--- src/rtl/upc_loop_monitor.sv ---
// Passive performance monitor for one HLS pipelined loop.
// Counts transactions, iterations, stalls, in-flight depth and latency.
module upc_loop_monitor #(
    parameter int STATE_W = 8,
    parameter int CNT_W   = 32,
    parameter int DEPTH   = 4
) (
    input  logic                         clock,
    input  logic                         reset,
    input  logic [STATE_W-1:0]           cur_state,
    input  logic [STATE_W-1:0]           iter_start_state,
    input  logic [STATE_W-1:0]           iter_end_state,
    input  logic [STATE_W-1:0]           quit_state,
    input  logic                         iter_start_block,
    input  logic                         iter_end_block,
    input  logic                         quit_block,
    input  logic                         iter_start_enable,
    input  logic                         iter_end_enable,
    input  logic                         quit_enable,
    input  logic                         loop_start,
    input  logic                         loop_ready,
    input  logic                         loop_done,
    input  logic                         loop_continue,
    input  logic                         quit_at_end,
    input  logic                         finish,
    output logic                         busy,
    output logic [CNT_W-1:0]             txn_count,
    output logic [CNT_W-1:0]             iter_start_count,
    output logic [CNT_W-1:0]             iter_end_count,
    output logic [CNT_W-1:0]             stall_cycles,
    output logic [CNT_W-1:0]             busy_cycles,
    output logic [$clog2(DEPTH+1)-1:0]   in_flight,
    output logic [CNT_W-1:0]             last_latency,
    output logic [CNT_W-1:0]             max_latency,
    output logic                         frozen,
    output logic                         error
);

    localparam int IFW = $clog2(DEPTH+1);
    localparam logic [IFW-1:0] DEPTH_V = IFW'(DEPTH);

    typedef enum logic {IDLE, RUN} state_e;

    state_e           state_q, state_d;
    logic [CNT_W-1:0] txn_q, txn_d;
    logic [CNT_W-1:0] isc_q, isc_d;
    logic [CNT_W-1:0] iec_q, iec_d;
    logic [CNT_W-1:0] stall_q, stall_d;
    logic [CNT_W-1:0] bcyc_q, bcyc_d;
    logic [CNT_W-1:0] lat_q, lat_d;
    logic [CNT_W-1:0] last_q, last_d;
    logic [CNT_W-1:0] max_q, max_d;
    logic [IFW-1:0]   inf_q, inf_d;
    logic             frozen_q, frozen_d;
    logic             err_q, err_d;

    logic s_ev, e_ev, q_ev, d_ev, stall_ev;
    logic in_run, start_acc, done_acc, done_err;
    logic [CNT_W-1:0] cur_lat;

    function automatic logic [CNT_W-1:0] sat_inc(input logic [CNT_W-1:0] v);
        return (&v) ? v : v + CNT_W'(1);
    endfunction

    always_comb begin
        s_ev = (cur_state == iter_start_state) && !iter_start_block
               && iter_start_enable;
        e_ev = (cur_state == iter_end_state) && !iter_end_block
               && iter_end_enable;
        q_ev = (cur_state == quit_state) && !quit_block
               && quit_enable && quit_at_end;
        d_ev = loop_done && loop_continue;
        stall_ev = ((cur_state == iter_start_state) && iter_start_block)
                || ((cur_state == iter_end_state) && iter_end_block)
                || ((cur_state == quit_state) && quit_block);
        in_run    = (state_q == RUN);
        // A start is taken from IDLE, or from RUN when it rides on a completion.
        start_acc = loop_start && (!in_run || d_ev);
        done_acc  = d_ev && (in_run || loop_start);
        done_err  = d_ev && !in_run && !loop_start;
        cur_lat   = in_run ? lat_q : CNT_W'(1);
    end

    always_comb begin
        state_d  = state_q;
        txn_d    = txn_q;
        isc_d    = isc_q;
        iec_d    = iec_q;
        stall_d  = stall_q;
        bcyc_d   = bcyc_q;
        lat_d    = lat_q;
        last_d   = last_q;
        max_d    = max_q;
        inf_d    = inf_q;
        err_d    = err_q;
        frozen_d = frozen_q || finish;

        if (!frozen_q && !finish) begin
            case (state_q)
                IDLE:    if (loop_start && !d_ev) state_d = RUN;
                RUN:     if (d_ev && !loop_start) state_d = IDLE;
                default: state_d = IDLE;
            endcase

            if (start_acc)   lat_d = CNT_W'(1);
            else if (in_run) lat_d = sat_inc(lat_q);

            if (done_acc) begin
                txn_d  = sat_inc(txn_q);
                last_d = cur_lat;
                if (cur_lat > max_q) max_d = cur_lat;
            end
            if (done_err) err_d = 1'b1;

            if (s_ev) isc_d = sat_inc(isc_q);
            if (e_ev) iec_d = sat_inc(iec_q);

            if (s_ev && !e_ev) begin
                if (inf_q == DEPTH_V) err_d = 1'b1;
                else                  inf_d = inf_q + IFW'(1);
            end else if (e_ev && !s_ev) begin
                if (inf_q == '0) err_d = 1'b1;
                else             inf_d = inf_q - IFW'(1);
            end

            // Only the iteration retiring this cycle may be left at quit.
            if (q_ev && (int'(inf_q) - int'(e_ev) > 1)) err_d = 1'b1;

            if (in_run) begin
                bcyc_d = sat_inc(bcyc_q);
                if (stall_ev) stall_d = sat_inc(stall_q);
            end
        end
    end

    always_ff @(posedge clock or negedge reset) begin
        if (!reset) begin
            state_q  <= IDLE;
            txn_q    <= '0;
            isc_q    <= '0;
            iec_q    <= '0;
            stall_q  <= '0;
            bcyc_q   <= '0;
            lat_q    <= '0;
            last_q   <= '0;
            max_q    <= '0;
            inf_q    <= '0;
            frozen_q <= 1'b0;
            err_q    <= 1'b0;
        end else begin
            state_q  <= state_d;
            txn_q    <= txn_d;
            isc_q    <= isc_d;
            iec_q    <= iec_d;
            stall_q  <= stall_d;
            bcyc_q   <= bcyc_d;
            lat_q    <= lat_d;
            last_q   <= last_d;
            max_q    <= max_d;
            inf_q    <= inf_d;
            frozen_q <= frozen_d;
            err_q    <= err_d;
        end
    end

    assign busy             = (state_q == RUN);
    assign txn_count        = txn_q;
    assign iter_start_count = isc_q;
    assign iter_end_count   = iec_q;
    assign stall_cycles     = stall_q;
    assign busy_cycles      = bcyc_q;
    assign in_flight        = inf_q;
    assign last_latency     = last_q;
    assign max_latency      = max_q;
    assign frozen           = frozen_q;
    assign error            = err_q;

    logic unused_ok;
    assign unused_ok = loop_ready;

endmodule

--- config.mk ---
export PLATFORM = asap7
export DESIGN_NAME = upc_loop_monitor
export DESIGN_NICKNAME = d
export VERILOG_FILES = /design/src/rtl/upc_loop_monitor.sv
export SDC_FILE = /design/constraint.sdc
export NUM_CORES = 1
export LEC_CHECK = 0
export BUFFER_PORTS_ARGS = -buffer_cell BUFx2_ASAP7_75t_R
export CAP_MARGIN = 40
export CORE_UTILIZATION = 45
export CORNER = TC
export DETAILED_ROUTE_END_ITERATION = 12
export HOLD_SLACK_MARGIN = 6.0
export PLACE_DENSITY_LB_ADDON = 0.08
export SYNTH_ARGS = -nofsm -noshare
export SYNTH_HDL_FRONTEND = slang
export SYNTH_SLANG_ARGS = --single-unit
--- constraint.sdc ---
# times in ps, capacitances in fF
create_clock -name clock -period 450 [get_ports clock]
set_input_delay 90 -clock clock [delete_from_list [all_inputs] [get_ports clock]]
set_output_delay 90 -clock clock [all_outputs]
set_load 2 [all_outputs]
==> results of run 1 <==
## critical path: cells and delay by family (launching register included)
family                 cells  cell delay (ps)
AOI/OAI and AO/OA          5              131
and+or+nand+nor            3              119
buffers and inverters      3              104
DFF                        1               63
## synthesized netlist by cell type, types with 2 or more instances
| library cell | number | area share [%] |
|---|---|---|
| AND2x2_ASAP7_75t_R | 46 | 1.9 |
| AND3x1_ASAP7_75t_R | 39 | 1.6 |
| AND4x1_ASAP7_75t_R | 9 | 0.43 |
| AND5x1_ASAP7_75t_R | 6 | 0.33 |
| AO211x2_ASAP7_75t_R | 2 | 0.22 |
| AO21x1_ASAP7_75t_R | 76 | 3.1 |
| AO221x1_ASAP7_75t_R | 9 | 0.61 |
| AO22x1_ASAP7_75t_R | 2 | 0.12 |
| AO32x1_ASAP7_75t_R | 3 | 0.16 |
| AOI21x1_ASAP7_75t_R | 32 | 1.7 |
| AOI22x1_ASAP7_75t_R | 10 | 0.68 |
| BUFx2_ASAP7_75t_R | 58 | 2.0 |
| BUFx3_ASAP7_75t_R | 3 | 0.12 |
| BUFx6f_ASAP7_75t_R | 2 | 0.14 |
| DFFASRHQNx1_ASAP7_75t_R | 262 | 46 |
| INVx1_ASAP7_75t_R | 256 | 5.2 |
| MAJx2_ASAP7_75t_R | 5 | 0.31 |
| NAND2x1_ASAP7_75t_R | 42 | 1.7 |
| NOR2x1_ASAP7_75t_R | 52 | 2.1 |
| NOR3x1_ASAP7_75t_R | 7 | 0.52 |
| OA211x2_ASAP7_75t_R | 46 | 2.5 |
| OA21x2_ASAP7_75t_R | 48 | 2.3 |
| OA22x2_ASAP7_75t_R | 2 | 0.14 |
| OAI21x1_ASAP7_75t_R | 70 | 3.8 |
| OAI22x1_ASAP7_75t_R | 5 | 0.34 |
| OR2x2_ASAP7_75t_R | 57 | 2.3 |
| OR3x1_ASAP7_75t_R | 112 | 4.6 |
| OR3x2_ASAP7_75t_R | 2 | 0.095 |
| OR4x1_ASAP7_75t_R | 43 | 2.0 |
| OR5x1_ASAP7_75t_R | 24 | 1.3 |
| XNOR2x2_ASAP7_75t_R | 125 | 9.3 |
| XOR2x2_ASAP7_75t_R | 19 | 1.4 |
## through the flow
step                      utilization, %  cell area, sq um  hold WS (ps)  std cells
final                               55.0               259          17.0       2206
after global routing                55.0               259          15.5       2206
after CTS                           54.9               259          7.61       2204
after detailed placement            53.5               252          56.0       2175
after global placement              53.5               252          56.0       2175
after floorplan                        -               227          53.7       1745
## cell type report
cell class,instances,share of cell area [%]
multi-input combinational,901,38.4
clock buffer,22,2.24
sequential,262,38.3
clock inverter,7,0.242
tie,262,4.42
inverter,256,4.32
tap,160,1.80
timing repair buffer,336,10.2
## cells by family after synthesis
| family | synth area share (%) |
|---|---|
| simple gates | 19.0 |
| buf+inv | 7.48 |
| compound gates | 16.1 |
| flops | 46.2 |
| xor+xnor | 10.8 |
| fa+ha+maj | 0.400 |
| other cells | 0.0203 |
## power by group
group | switching, mW | internal, mW
clock network | 0.253 | 0.278
registers | 0 | 0.464
logic | 0.0416 | 0.0193
total | 0.295 | 0.761
## registers in the layout (all words and copies together), names as in the netlist
register          flops
busy_cycles          32
iter_end_count       32
iter_start_count     32
last_latency         32
lat_q                32
max_latency          32
stall_cycles         32
txn_count            32
in_flight             3
busy                  1
error                 1
frozen                1
## worst max path at each step
stage / endpoint / cells after the start / start
detailed placement: iter_start_count[15]$_DFFE_PN0P_ / 9 / cur_state[0]
floorplan: lat_q[29]$_DFFE_PN0P_ / 10 / lat_q[3]$_DFFE_PN0P_
global placement: iter_start_count[15]$_DFFE_PN0P_ / 9 / cur_state[0]
CTS: max_latency[20]$_DFFE_PN0P_ / 11 / busy$_DFFE_PN0P_
global route: max_latency[20]$_DFFE_PN0P_ / 11 / busy$_DFFE_PN0P_
finish: max_latency[15]$_DFFE_PN0P_ / 11 / busy$_DFFE_PN0P_
## routing by layer
metal	global-route usage (%)	share of wire (%)	vias up
M7	0	0	-
M6	0	0	0
M5	2.15	3.5	0
M4	3.14	9.8	190
M3	21.2	50	861
M2	23.3	37	8641
M1	-	-	5748
## timing repair
item | 4_1_cts | 5_1_grt
setup buffers | 0 | 0
hold buffers | 0 | 1
endpoints found under the hold margin | 0 | 18
==> impl_metrics.csv, run 1 <==
group,metric,value,unit
setup_path,reg2reg_depth,11,
power,finalPower,1.06,mW
routing,m2_length,1.80,mm
setup_path,ff2ff_setup_slack,11,ps
yosys,syn_area_per_cell,0.145,sq um
routing,post_drt_wl_per_cell,2.20,microns
setup_path,r2r-end,"max_latency[15]$_DFFE_PN0P_",
power,p_leak,238,nW
clock_network,cts-resized-gates,0,
timing,hold_viol_final,0,
global_routing,grt_first_pass_wirelength,7.53,mm
timing,timing.final.setup_violations,0,
timing,fmax,2280,MHz
routing,post_drt_via_cell_ratio,7.00,
clock_network,ctsLongestPathBuffers,3,
routing,dr_vias,15400,
place,place.port_buffers,274,
global_routing,grt_start_max_net_pins,120,
setup_path,rr_startpoint,"busy$_DFFE_PN0P_",
setup_path,critPathMaxStageDelay,63,ps
cells_and_area,area_of_combinational_cells_with_multiple_inputs,99.6,sq um
global_routing,globalRouteTotalUtil,10.2,%
power,ir_worst_vdd,4.72,mV
clock_network,tritoncts_num_sinks,262,
run_status,status,"complete, no violations",
job,max-cap-violations,0,
floorplan,die_h,23.9,microns
routing,drt_pre_antenna_iters,4,
yosys,synth.yosys.seq_area_share,46.2,%
cells_and_area,layout.filler_cells,2574,
setup_path,path_class,"reg -> reg",
timing,slew_viol_final,0,
setup_path,crit_path_top_delay_cell,"DFFASRHQNx1_ASAP7_75t_R",
floorplan,dieArea,569,sq um
global_routing,number_of_global_route_vias_before_repair,14200,
setup_path,worstPathCellList,"BUFx6f > BUFx3 > OAI21x1 > AO221x1 > AOI22x1 > AND5x1 > AND5x1 > NOR2x1 > BUFx3 > OA211x2 > AO21x1",
yosys,synthesis.yosys.warnings,1,
routing,m3WireLength,2.42,mm
yosys,synth_seq_cells,262,
power,pwr_per_cell_area,4070,mW/mm^2
routing,post-route-drc-count,0,
setup_path,critical_path.max_fanout,21,
routing,ant_nets,0,
timing,relSlewSlack,22.7,%
clock_network,ctsRootBufferMaster,"BUFx8_ASAP7_75t_R",
clock_network,clock_latency_on_the_worst_skew_pair,88,ps
timing,fin_worst_skew,9.56,ps
setup_path,cp-end-kind,"flop",
cells_and_area,highest_count_cells_in_the_layout_ignoring_fill_and_taps,"BUFx2_ASAP7_75t_R (275), DFFASRHQNx1_ASAP7_75t_R (262), TIEHIx1_ASAP7_75t_R (262)",
clock_network,cts-htree-levels,1,
timing,rsz0062_at_grt,"false",
timing,fraction_of_the_cycle_the_final_worst_path_needs,97.5,%
clock_network,cts_buffers,17,
place,place.detailed.hpwl,3.78,mm
yosys,synth_cell_type_count,42,
timing,post_layout_min_period,439,ps
yosys,syn-cell-area,215,sq um
floorplan,core_area,471,sq um
yosys,ys_async_sr_fraction,100,%
floorplan,rows,80,
floorplan,initial_core_util,45.6,%
cells_and_area,drive_gt1_share,35.3,%
cells_and_area,n_antenna_cell,0,
place,gpl.final_weighted_congestion,0.574,
timing,max_slew.worst_pin.slew,247,ps
yosys,syn_inst,1484,
hold_path,holdCritPathClass,"in -> async",
routing,routed-wl-m4,476,microns
routing,drt_first_iter_violations,335,
setup_path,critical_path.startpoint_type,"flop",
timing,layout_setup_ws,11.1,ps
place,place_worst_setup_slack,4.83,ps
cells_and_area,final_common_cell,"BUFx2_ASAP7_75t_R",
clock_network,cts_tree,"built",
floorplan,design.portCount,276,
cells_and_area,seqCellArea,99.3,sq um
floorplan,die_w,23.9,microns
setup_path,required,526,ps
global_routing,globalRoute.totalOverflow,0,
routing,routed_wirelength,4.86,mm
clock_network,cts.clk_slew.worst_paths,16,ps
cells_and_area,synthToLayoutAreaGrowth,20.5,%
setup_path,worst-endpoint-arrival,515,ps
cells_and_area,layout.nets,2083,
timing,totalNegativeSetupSlack,0,ps
yosys,dominantRegCellSynth,"DFFASRHQNx1_ASAP7_75t_R",
Power figures use the tool's default switching activity.
==> run 2, diff against run 1 <==
--- a/config.mk
+++ b/config.mk
@@ -5,11 +5,13 @@
 export SDC_FILE = /design/constraint.sdc
 export NUM_CORES = 1
 export LEC_CHECK = 0
-export BUFFER_PORTS_ARGS = -buffer_cell BUFx2_ASAP7_75t_R
+export BUFFER_PORTS_ARGS = -buffer_cell BUFx4_ASAP7_75t_R
 export CAP_MARGIN = 40
+export CORE_MARGIN = 1
 export CORE_UTILIZATION = 45
 export CORNER = TC
 export DETAILED_ROUTE_END_ITERATION = 12
+export GPL_TIMING_DRIVEN = 0
 export HOLD_SLACK_MARGIN = 6.0
 export PLACE_DENSITY_LB_ADDON = 0.08
 export SYNTH_ARGS = -nofsm -noshare
==> run 2 against run 1 <==
Compared with the run above: sequential share of layout area fell by 1.3 points; combinational power rose by 4.7%; sequential cell count did not move; final cell count rose by 0.59%; wire length rose by 2.5%; clock skew rose by 1.7 ps; count of clock-buffer cells in the layout rose by 3.
==> impl_metrics.csv, run 2 (synthesized netlist as in run 1, its figures left out) <==
group,metric,value,unit
run_status,status,"complete, no violations",
setup_path,worst-endpoint-arrival,509,ps
clock_network,ctsLongestPathBuffers,3,
setup_path,critical-path-top-delay-family,"simple AND/OR/NAND/NOR gates",
clock_network,tritoncts_num_sinks,262,
floorplan,rows,80,
timing,rsz0062_at_grt,"true",
floorplan,dieArea,569,sq um
floorplan,initial_core_util,45.6,%
global_routing,grt_first_pass_wirelength,7.60,mm
setup_path,cp-end-kind,"flop",
timing,timing.final.setup_violations,0,
power,p_leak,264,nW
setup_path,required,511,ps
setup_path,critical_path.max_fanout,9,
cells_and_area,final_common_cell,"BUFx4_ASAP7_75t_R",
setup_path,crit_path_top_delay_cell,"DFFASRHQNx1_ASAP7_75t_R",
timing,fin_worst_skew,11.3,ps
cells_and_area,drive_gt1_share,35.8,%
cells_and_area,layout.nets,2096,
routing,dr_vias,15600,
global_routing,globalRoute.totalOverflow,0,
clock_network,cts_buffers,17,
routing,drt_pre_antenna_iters,4,
place,place.detailed.hpwl,3.83,mm
timing,max_slew.worst_pin.slew,256,ps
timing,totalNegativeSetupSlack,0,ps
routing,post_drt_via_cell_ratio,7.04,
global_routing,grt_start_max_net_pins,94,
routing,ant_nets,0,
timing,fmax,2230,MHz
clock_network,clock_latency_on_the_worst_skew_pair,90,ps
power,pwr_per_cell_area,4020,mW/mm^2
setup_path,critical_path.startpoint_type,"flop",
timing,post_layout_min_period,448,ps
power,ir_worst_vdd,3.64,mV
routing,drt_first_iter_violations,288,
timing,slew_viol_final,0,
job,max-cap-violations,0,
cells_and_area,n_antenna_cell,0,
clock_network,ctsRootBufferMaster,"BUFx8_ASAP7_75t_R",
floorplan,die_w,23.9,microns
global_routing,number_of_global_route_vias_before_repair,14300,
setup_path,ff2ff_setup_slack,2,ps
setup_path,path_class,"reg -> reg",
floorplan,design.portCount,276,
clock_network,cts_tree,"built",
timing,relSlewSlack,19.9,%
setup_path,worstPathBufferInverterCount,2,
routing,post_drt_wl_per_cell,2.25,microns
place,gpl.final_weighted_congestion,0.567,
setup_path,r2r-end,"lat_q[29]$_DFFE_PN0P_",
hold_path,holdCritPathClass,"in -> async",
timing,fraction_of_the_cycle_the_final_worst_path_needs,99.5,%
floorplan,core_area,471,sq um
cells_and_area,highest_count_cells_in_the_layout_ignoring_fill_and_taps,"BUFx4_ASAP7_75t_R (273), DFFASRHQNx1_ASAP7_75t_R (262), TIEHIx1_ASAP7_75t_R (262)",
timing,hold_viol_final,0,
setup_path,reg2reg_depth,10,
setup_path,rr_startpoint,"lat_q[1]$_DFFE_PN0P_",
cells_and_area,synthToLayoutAreaGrowth,24.7,%
setup_path,worstPathCellList,"BUFx6f > OR4x1 > OR5x1 > BUFx3 > OR3x2 > OR3x1 > OR3x1 > OR4x1 > XNOR2x1 > AOI21x1",
floorplan,die_h,23.9,microns
clock_network,cts.clk_slew.worst_paths,19,ps
place,place.port_buffers,274,
global_routing,globalRouteTotalUtil,10.4,%
setup_path,critPathMaxStageDelay,61,ps
cells_and_area,layout.core_utilization,56.9,%
clock_network,cts-htree-levels,1,
routing,post-route-drc-count,0,
routing,routed_wirelength,4.99,mm
==> run 2: changes by cell type in the layout (fill, tap and decap cells not counted), moves of 2 or more <==
cell and change:
BUFx2_ASAP7_75t_R -227, BUFx3_ASAP7_75t_R -29, BUFx4_ASAP7_75t_R +273, BUFx4f_ASAP7_75t_R +2
BUFx6f_ASAP7_75t_R -7, BUFx8_ASAP7_75t_R +2, INVx5_ASAP7_75t_R -2
==> run 2: timing repair <==
item,CTS,global route
setup buffers,7,3
pin swaps,7,2
hold endpoints to repair,0,1
setup endpoints to repair,61,56
hold buffers,0,1
gates resized for setup,17,3
cloned,0,0
==> run 2: worst reg2reg max path, stage delays in order, from the launching register on <==
cell and delay, ps:
DFFASRHQNx1_ASAP7_75t_R 61, BUFx6f_ASAP7_75t_R 27, OR4x1_ASAP7_75t_R 48, OR5x1_ASAP7_75t_R 53
BUFx3_ASAP7_75t_R 28, OR3x2_ASAP7_75t_R 45, OR3x1_ASAP7_75t_R 37, OR3x1_ASAP7_75t_R 37
OR4x1_ASAP7_75t_R 46, XNOR2x1_ASAP7_75t_R 26, AOI21x1_ASAP7_75t_R 15
==> run 2: per-layer routing <==
layer | global-route usage [%] | up-vias | wire length (microns)
M1 | - | 5774 | -
M2 | 23.9 | 8799 | 1890
M3 | 21.2 | 848 | 2430
M4 | 3.76 | 202 | 494
M5 | 2.15 | 0 | 171
M6 | 0 | 0 | 0
M7 | 0 | - | 0
==> run 2: worst max path at each step <==
stage / from / slack (ps) / to / cells past startpoint
after floorplan: lat_q[3]$_DFFE_PN0P_ / 16 / lat_q[29]$_DFFE_PN0P_ / 10
after global placement: lat_q[0]$_DFFE_PN0P_ / -34 / lat_q[23]$_DFFE_PN0P_ / 10
after detailed placement: lat_q[0]$_DFFE_PN0P_ / -35 / lat_q[23]$_DFFE_PN0P_ / 10
after CTS: lat_q[1]$_DFFE_PN0P_ / 0.1 / lat_q[29]$_DFFE_PN0P_ / 10
after global routing: lat_q[1]$_DFFE_PN0P_ / -5 / lat_q[29]$_DFFE_PN0P_ / 10
final: lat_q[1]$_DFFE_PN0P_ / 2 / lat_q[29]$_DFFE_PN0P_ / 10
==> run 2: final cells by class <==
class / count / area (sq um)
Multi-Input combinational cell: 901 / 99.8
Tap cell: 160 / 4.67
Clock buffer: 25 / 6.37
Timing Repair Buffer: 287 / 29.9
Clock inverter: 4 / 0.379
Tie cell: 262 / 11.5
Inverter: 256 / 11.2
Buffer: 62 / 5.10
Fill cell: 2595 / 203
Sequential cell: 262 / 99.3
==> run 2: report_power, final <==
part	internal (mW)	switching (mW)	total, mW
logic	0.0225	0.0413	0.0640
clock network	0.299	0.251	0.550
registers	0.464	0	0.464
==> run 2: through the flow <==
stage	setup slack, ps	instance area [sq um]	instances	hold slack [ps]	power [mW]
after CTS	0.143	268	2215	8.99	1.09
after global routing	-4.54	268	2219	21.0	1.11
final	2.05	268	2219	18.5	1.08
after floorplan	15.7	227	1745	53.7	0.508
after detailed placement	-34.9	260	2181	55.7	0.540
after global placement	-34.2	259	2179	55.9	0.538
==> run 3, diff against run 2 <==
--- a/config.mk
+++ b/config.mk
@@ -14,6 +14,7 @@
 export GPL_TIMING_DRIVEN = 0
 export HOLD_SLACK_MARGIN = 6.0
 export PLACE_DENSITY_LB_ADDON = 0.08
+export SLEW_MARGIN = 20
 export SYNTH_ARGS = -nofsm -noshare
 export SYNTH_HDL_FRONTEND = slang
 export SYNTH_SLANG_ARGS = --single-unit
==> constraint.sdc (replaced) <==
# times in ps, capacitances in fF
create_clock -name clock -period 420 [get_ports clock]
set_input_delay 84 -clock clock [delete_from_list [all_inputs] [get_ports clock]]
set_output_delay 84 -clock clock [all_outputs]
set_load 2 [all_outputs]
==> run 3 against run 2 <==
Compared with the run above: design area increased by 1.2%; fmax grew 5.5%; wire length increased by 1.9%; largest power group unchanged; the run now ends with setup timing unresolved; sequential share of layout area decreased by 0.45 points; clock power hardly changed.
==> impl_metrics.csv, run 3 (synthesized netlist as in run 1, its figures left out) <==
group,metric,value,unit
cells_and_area,seqCellArea,99.3,sq um
timing,post_layout_min_period,424,ps
global_routing,globalRouteTotalUtil,10.5,%
timing,totalNegativeSetupSlack,-67.4,ps
clock_network,cts.clk_slew.worst_paths,16,ps
place,gpl.final_weighted_congestion,0.569,
timing,fin_worst_skew,9.90,ps
cells_and_area,drive_gt1_share,36.7,%
clock_network,clock_latency_on_the_worst_skew_pair,87,ps
power,p_leak,273,nW
floorplan,die_h,23.9,microns
timing,fraction_of_the_cycle_the_final_worst_path_needs,101,%
timing,max_slew.worst_pin.slew,231,ps
global_routing,grt_first_pass_wirelength,7.68,mm
routing,post_drt_via_cell_ratio,7.11,
cells_and_area,area_of_combinational_cells_with_multiple_inputs,100,sq um
routing,post-route-drc-count,0,
cells_and_area,synthToLayoutAreaGrowth,26.2,%
setup_path,path_class,"reg -> reg",
clock_network,tritoncts_num_sinks,262,
routing,m3WireLength,2.51,mm
hold_path,holdCritPathClass,"in -> async",
power,pwr_per_cell_area,4120,mW/mm^2
timing,layout_setup_ws,-4.42,ps
clock_network,ctsRootBufferMaster,"BUFx8_ASAP7_75t_R",
power,ir_worst_vdd,4.76,mV
timing,slew_viol_final,0,
run_status,status,"finished, violations left",
timing,fin_worst_hold_slack,24.6,ps
setup_path,required,485,ps
cells_and_area,layout.filler_cells,2564,
floorplan,die_w,23.9,microns
cells_and_area,layout.nets,2120,
setup_path,critical_path.startpoint_type,"flop",
clock_network,cts-htree-levels,1,
cells_and_area,n_antenna_cell,0,
routing,drt_pre_antenna_iters,4,
clock_network,ctsLongestPathBuffers,3,
cells_and_area,final_common_cell,"BUFx4_ASAP7_75t_R",
cells_and_area,highest_count_cells_in_the_layout_ignoring_fill_and_taps,"BUFx4_ASAP7_75t_R (273), DFFASRHQNx1_ASAP7_75t_R (262), TIEHIx1_ASAP7_75t_R (262)",
clock_network,cts_buffers,17,
setup_path,critical_path.max_fanout,10,
global_routing,number_of_global_route_vias_before_repair,14400,
setup_path,worst-endpoint-arrival,489,ps
routing,routed-wl-m4,567,microns
floorplan,design.portCount,276,
floorplan,core_area,471,sq um
job,max-cap-violations,0,
global_routing,globalRoute.totalOverflow,0,
routing,dr_vias,15900,
place,place.detailed.hpwl,3.87,mm
timing,rsz0062_at_grt,"true",
routing,post_drt_wl_per_cell,2.27,microns
timing,timing.final.setup_violations,27,
clock_network,cts_tree,"built",
place,place.port_buffers,274,
floorplan,dieArea,569,sq um
routing,drt_first_iter_violations,309,
run_status,failed_checks,"setup timing",
timing,fmax,2360,MHz
timing,relSlewSlack,27.9,%
setup_path,cp-end-kind,"flop",
floorplan,initial_core_util,45.6,%
routing,ant_nets,0,
routing,routed_wirelength,5.08,mm
floorplan,rows,80,
timing,hold_viol_final,0,
routing,m2_length,1.86,mm
global_routing,grt_start_max_net_pins,92,
## run 3: changes by cell type in the layout (fill, tap and decap cells not counted), moves of 2 or more
cell | previous run | this run
BUFx6f_ASAP7_75t_R | 5 | 12
BUFx2_ASAP7_75t_R | 48 | 44
AND5x2_ASAP7_75t_R | 0 | 2
INVx4_ASAP7_75t_R | 1 | 3
BUFx12f_ASAP7_75t_R | 0 | 3
BUFx8_ASAP7_75t_R | 9 | 5
BUFx3_ASAP7_75t_R | 19 | 36
AND5x1_ASAP7_75t_R | 6 | 4
BUFx4f_ASAP7_75t_R | 2 | 4
## run 3: what timing repair did
action                                  4_1_cts  5_1_grt
endpoints found under the hold margin        18        2
setup buffers                                 9       18
gates cloned                                  1        3
hold buffers                                  1        1
pin swaps                                     8       10
gates resized for setup                      37       16
endpoints found under the setup margin       81       47
## run 3: cell type report
type / instances / share of cell area, %
repair buffers: 310 / 11.9
tie cells: 262 / 4.22
flip-flops and latches: 262 / 36.6
multi-input cells: 901 / 36.9
inverters: 256 / 4.13
clock inverters: 3 / 0.0967
plain buffers: 63 / 2.26
clock buffers: 23 / 2.13
well taps: 160 / 1.72
## run 3: where the power goes
group | switching, mW | internal (mW)
logic | 0.0445 | 0.0259
clock network | 0.261 | 0.289
registers | 0 | 0.498
## run 3: critical path, cell delays in order, from the launching register on
cell and delay [ps]:
DFFASRHQNx1_ASAP7_75t_R 73, BUFx6f_ASAP7_75t_R 31, BUFx12f_ASAP7_75t_R 24, OR4x1_ASAP7_75t_R 47
AOI22x1_ASAP7_75t_R 24, AND5x2_ASAP7_75t_R 43, AND5x2_ASAP7_75t_R 46, NOR2x2_ASAP7_75t_R 23
OAI21x1_ASAP7_75t_R 17, BUFx6f_ASAP7_75t_R 25, BUFx6f_ASAP7_75t_R 20, AO21x1_ASAP7_75t_R 20
## run 3: worst paths after layout
path | slack [ps] | end | from | cells past startpoint
hold / removal | 25 | iter_start_count[21]$_DFFE_PN0P_ | reset | 3
max in group asynchronous | 232 | txn_count[9]$_DFFE_PN0P_ | reset | 5
setup / recovery | -4 | max_latency[7]$_DFFE_PN0P_ | busy$_DFFE_PN0P_ | 11
min in group clock | 34 | busy$_DFFE_PN0P_ | loop_start | 3
hold reg to reg | 55 | error$_DFFE_PN0P_ | error$_DFFE_PN0P_ | 1
setup reg to reg | -4 | max_latency[7]$_DFFE_PN0P_ | busy$_DFFE_PN0P_ | 11
## run 3: routing by layer
layer  GRT usage (%)  part of all wire, %
M4              3.68                   11
M2              24.2                   37
M7                 0                    0
M5              1.94                  3.0
M3              21.6                   49
M6                 0                    0
## run 3: stage by stage
step / cell area [sq um] / power (mW) / util, % / setup WS, ps / std cells
after CTS: 269 / 1.13 / 57.0 / -1.90 / 2218
after global routing: 271 / 1.15 / 57.6 / -15.8 / 2240
after floorplan: 227 / 0.545 / - / -11.9 / 1745
after detailed placement: 261 / 0.580 / 55.3 / -56.7 / 2182
after global placement: 259 / 0.577 / 55.0 / -54.0 / 2179
final: 271 / 1.12 / 57.6 / -4.42 / 2240
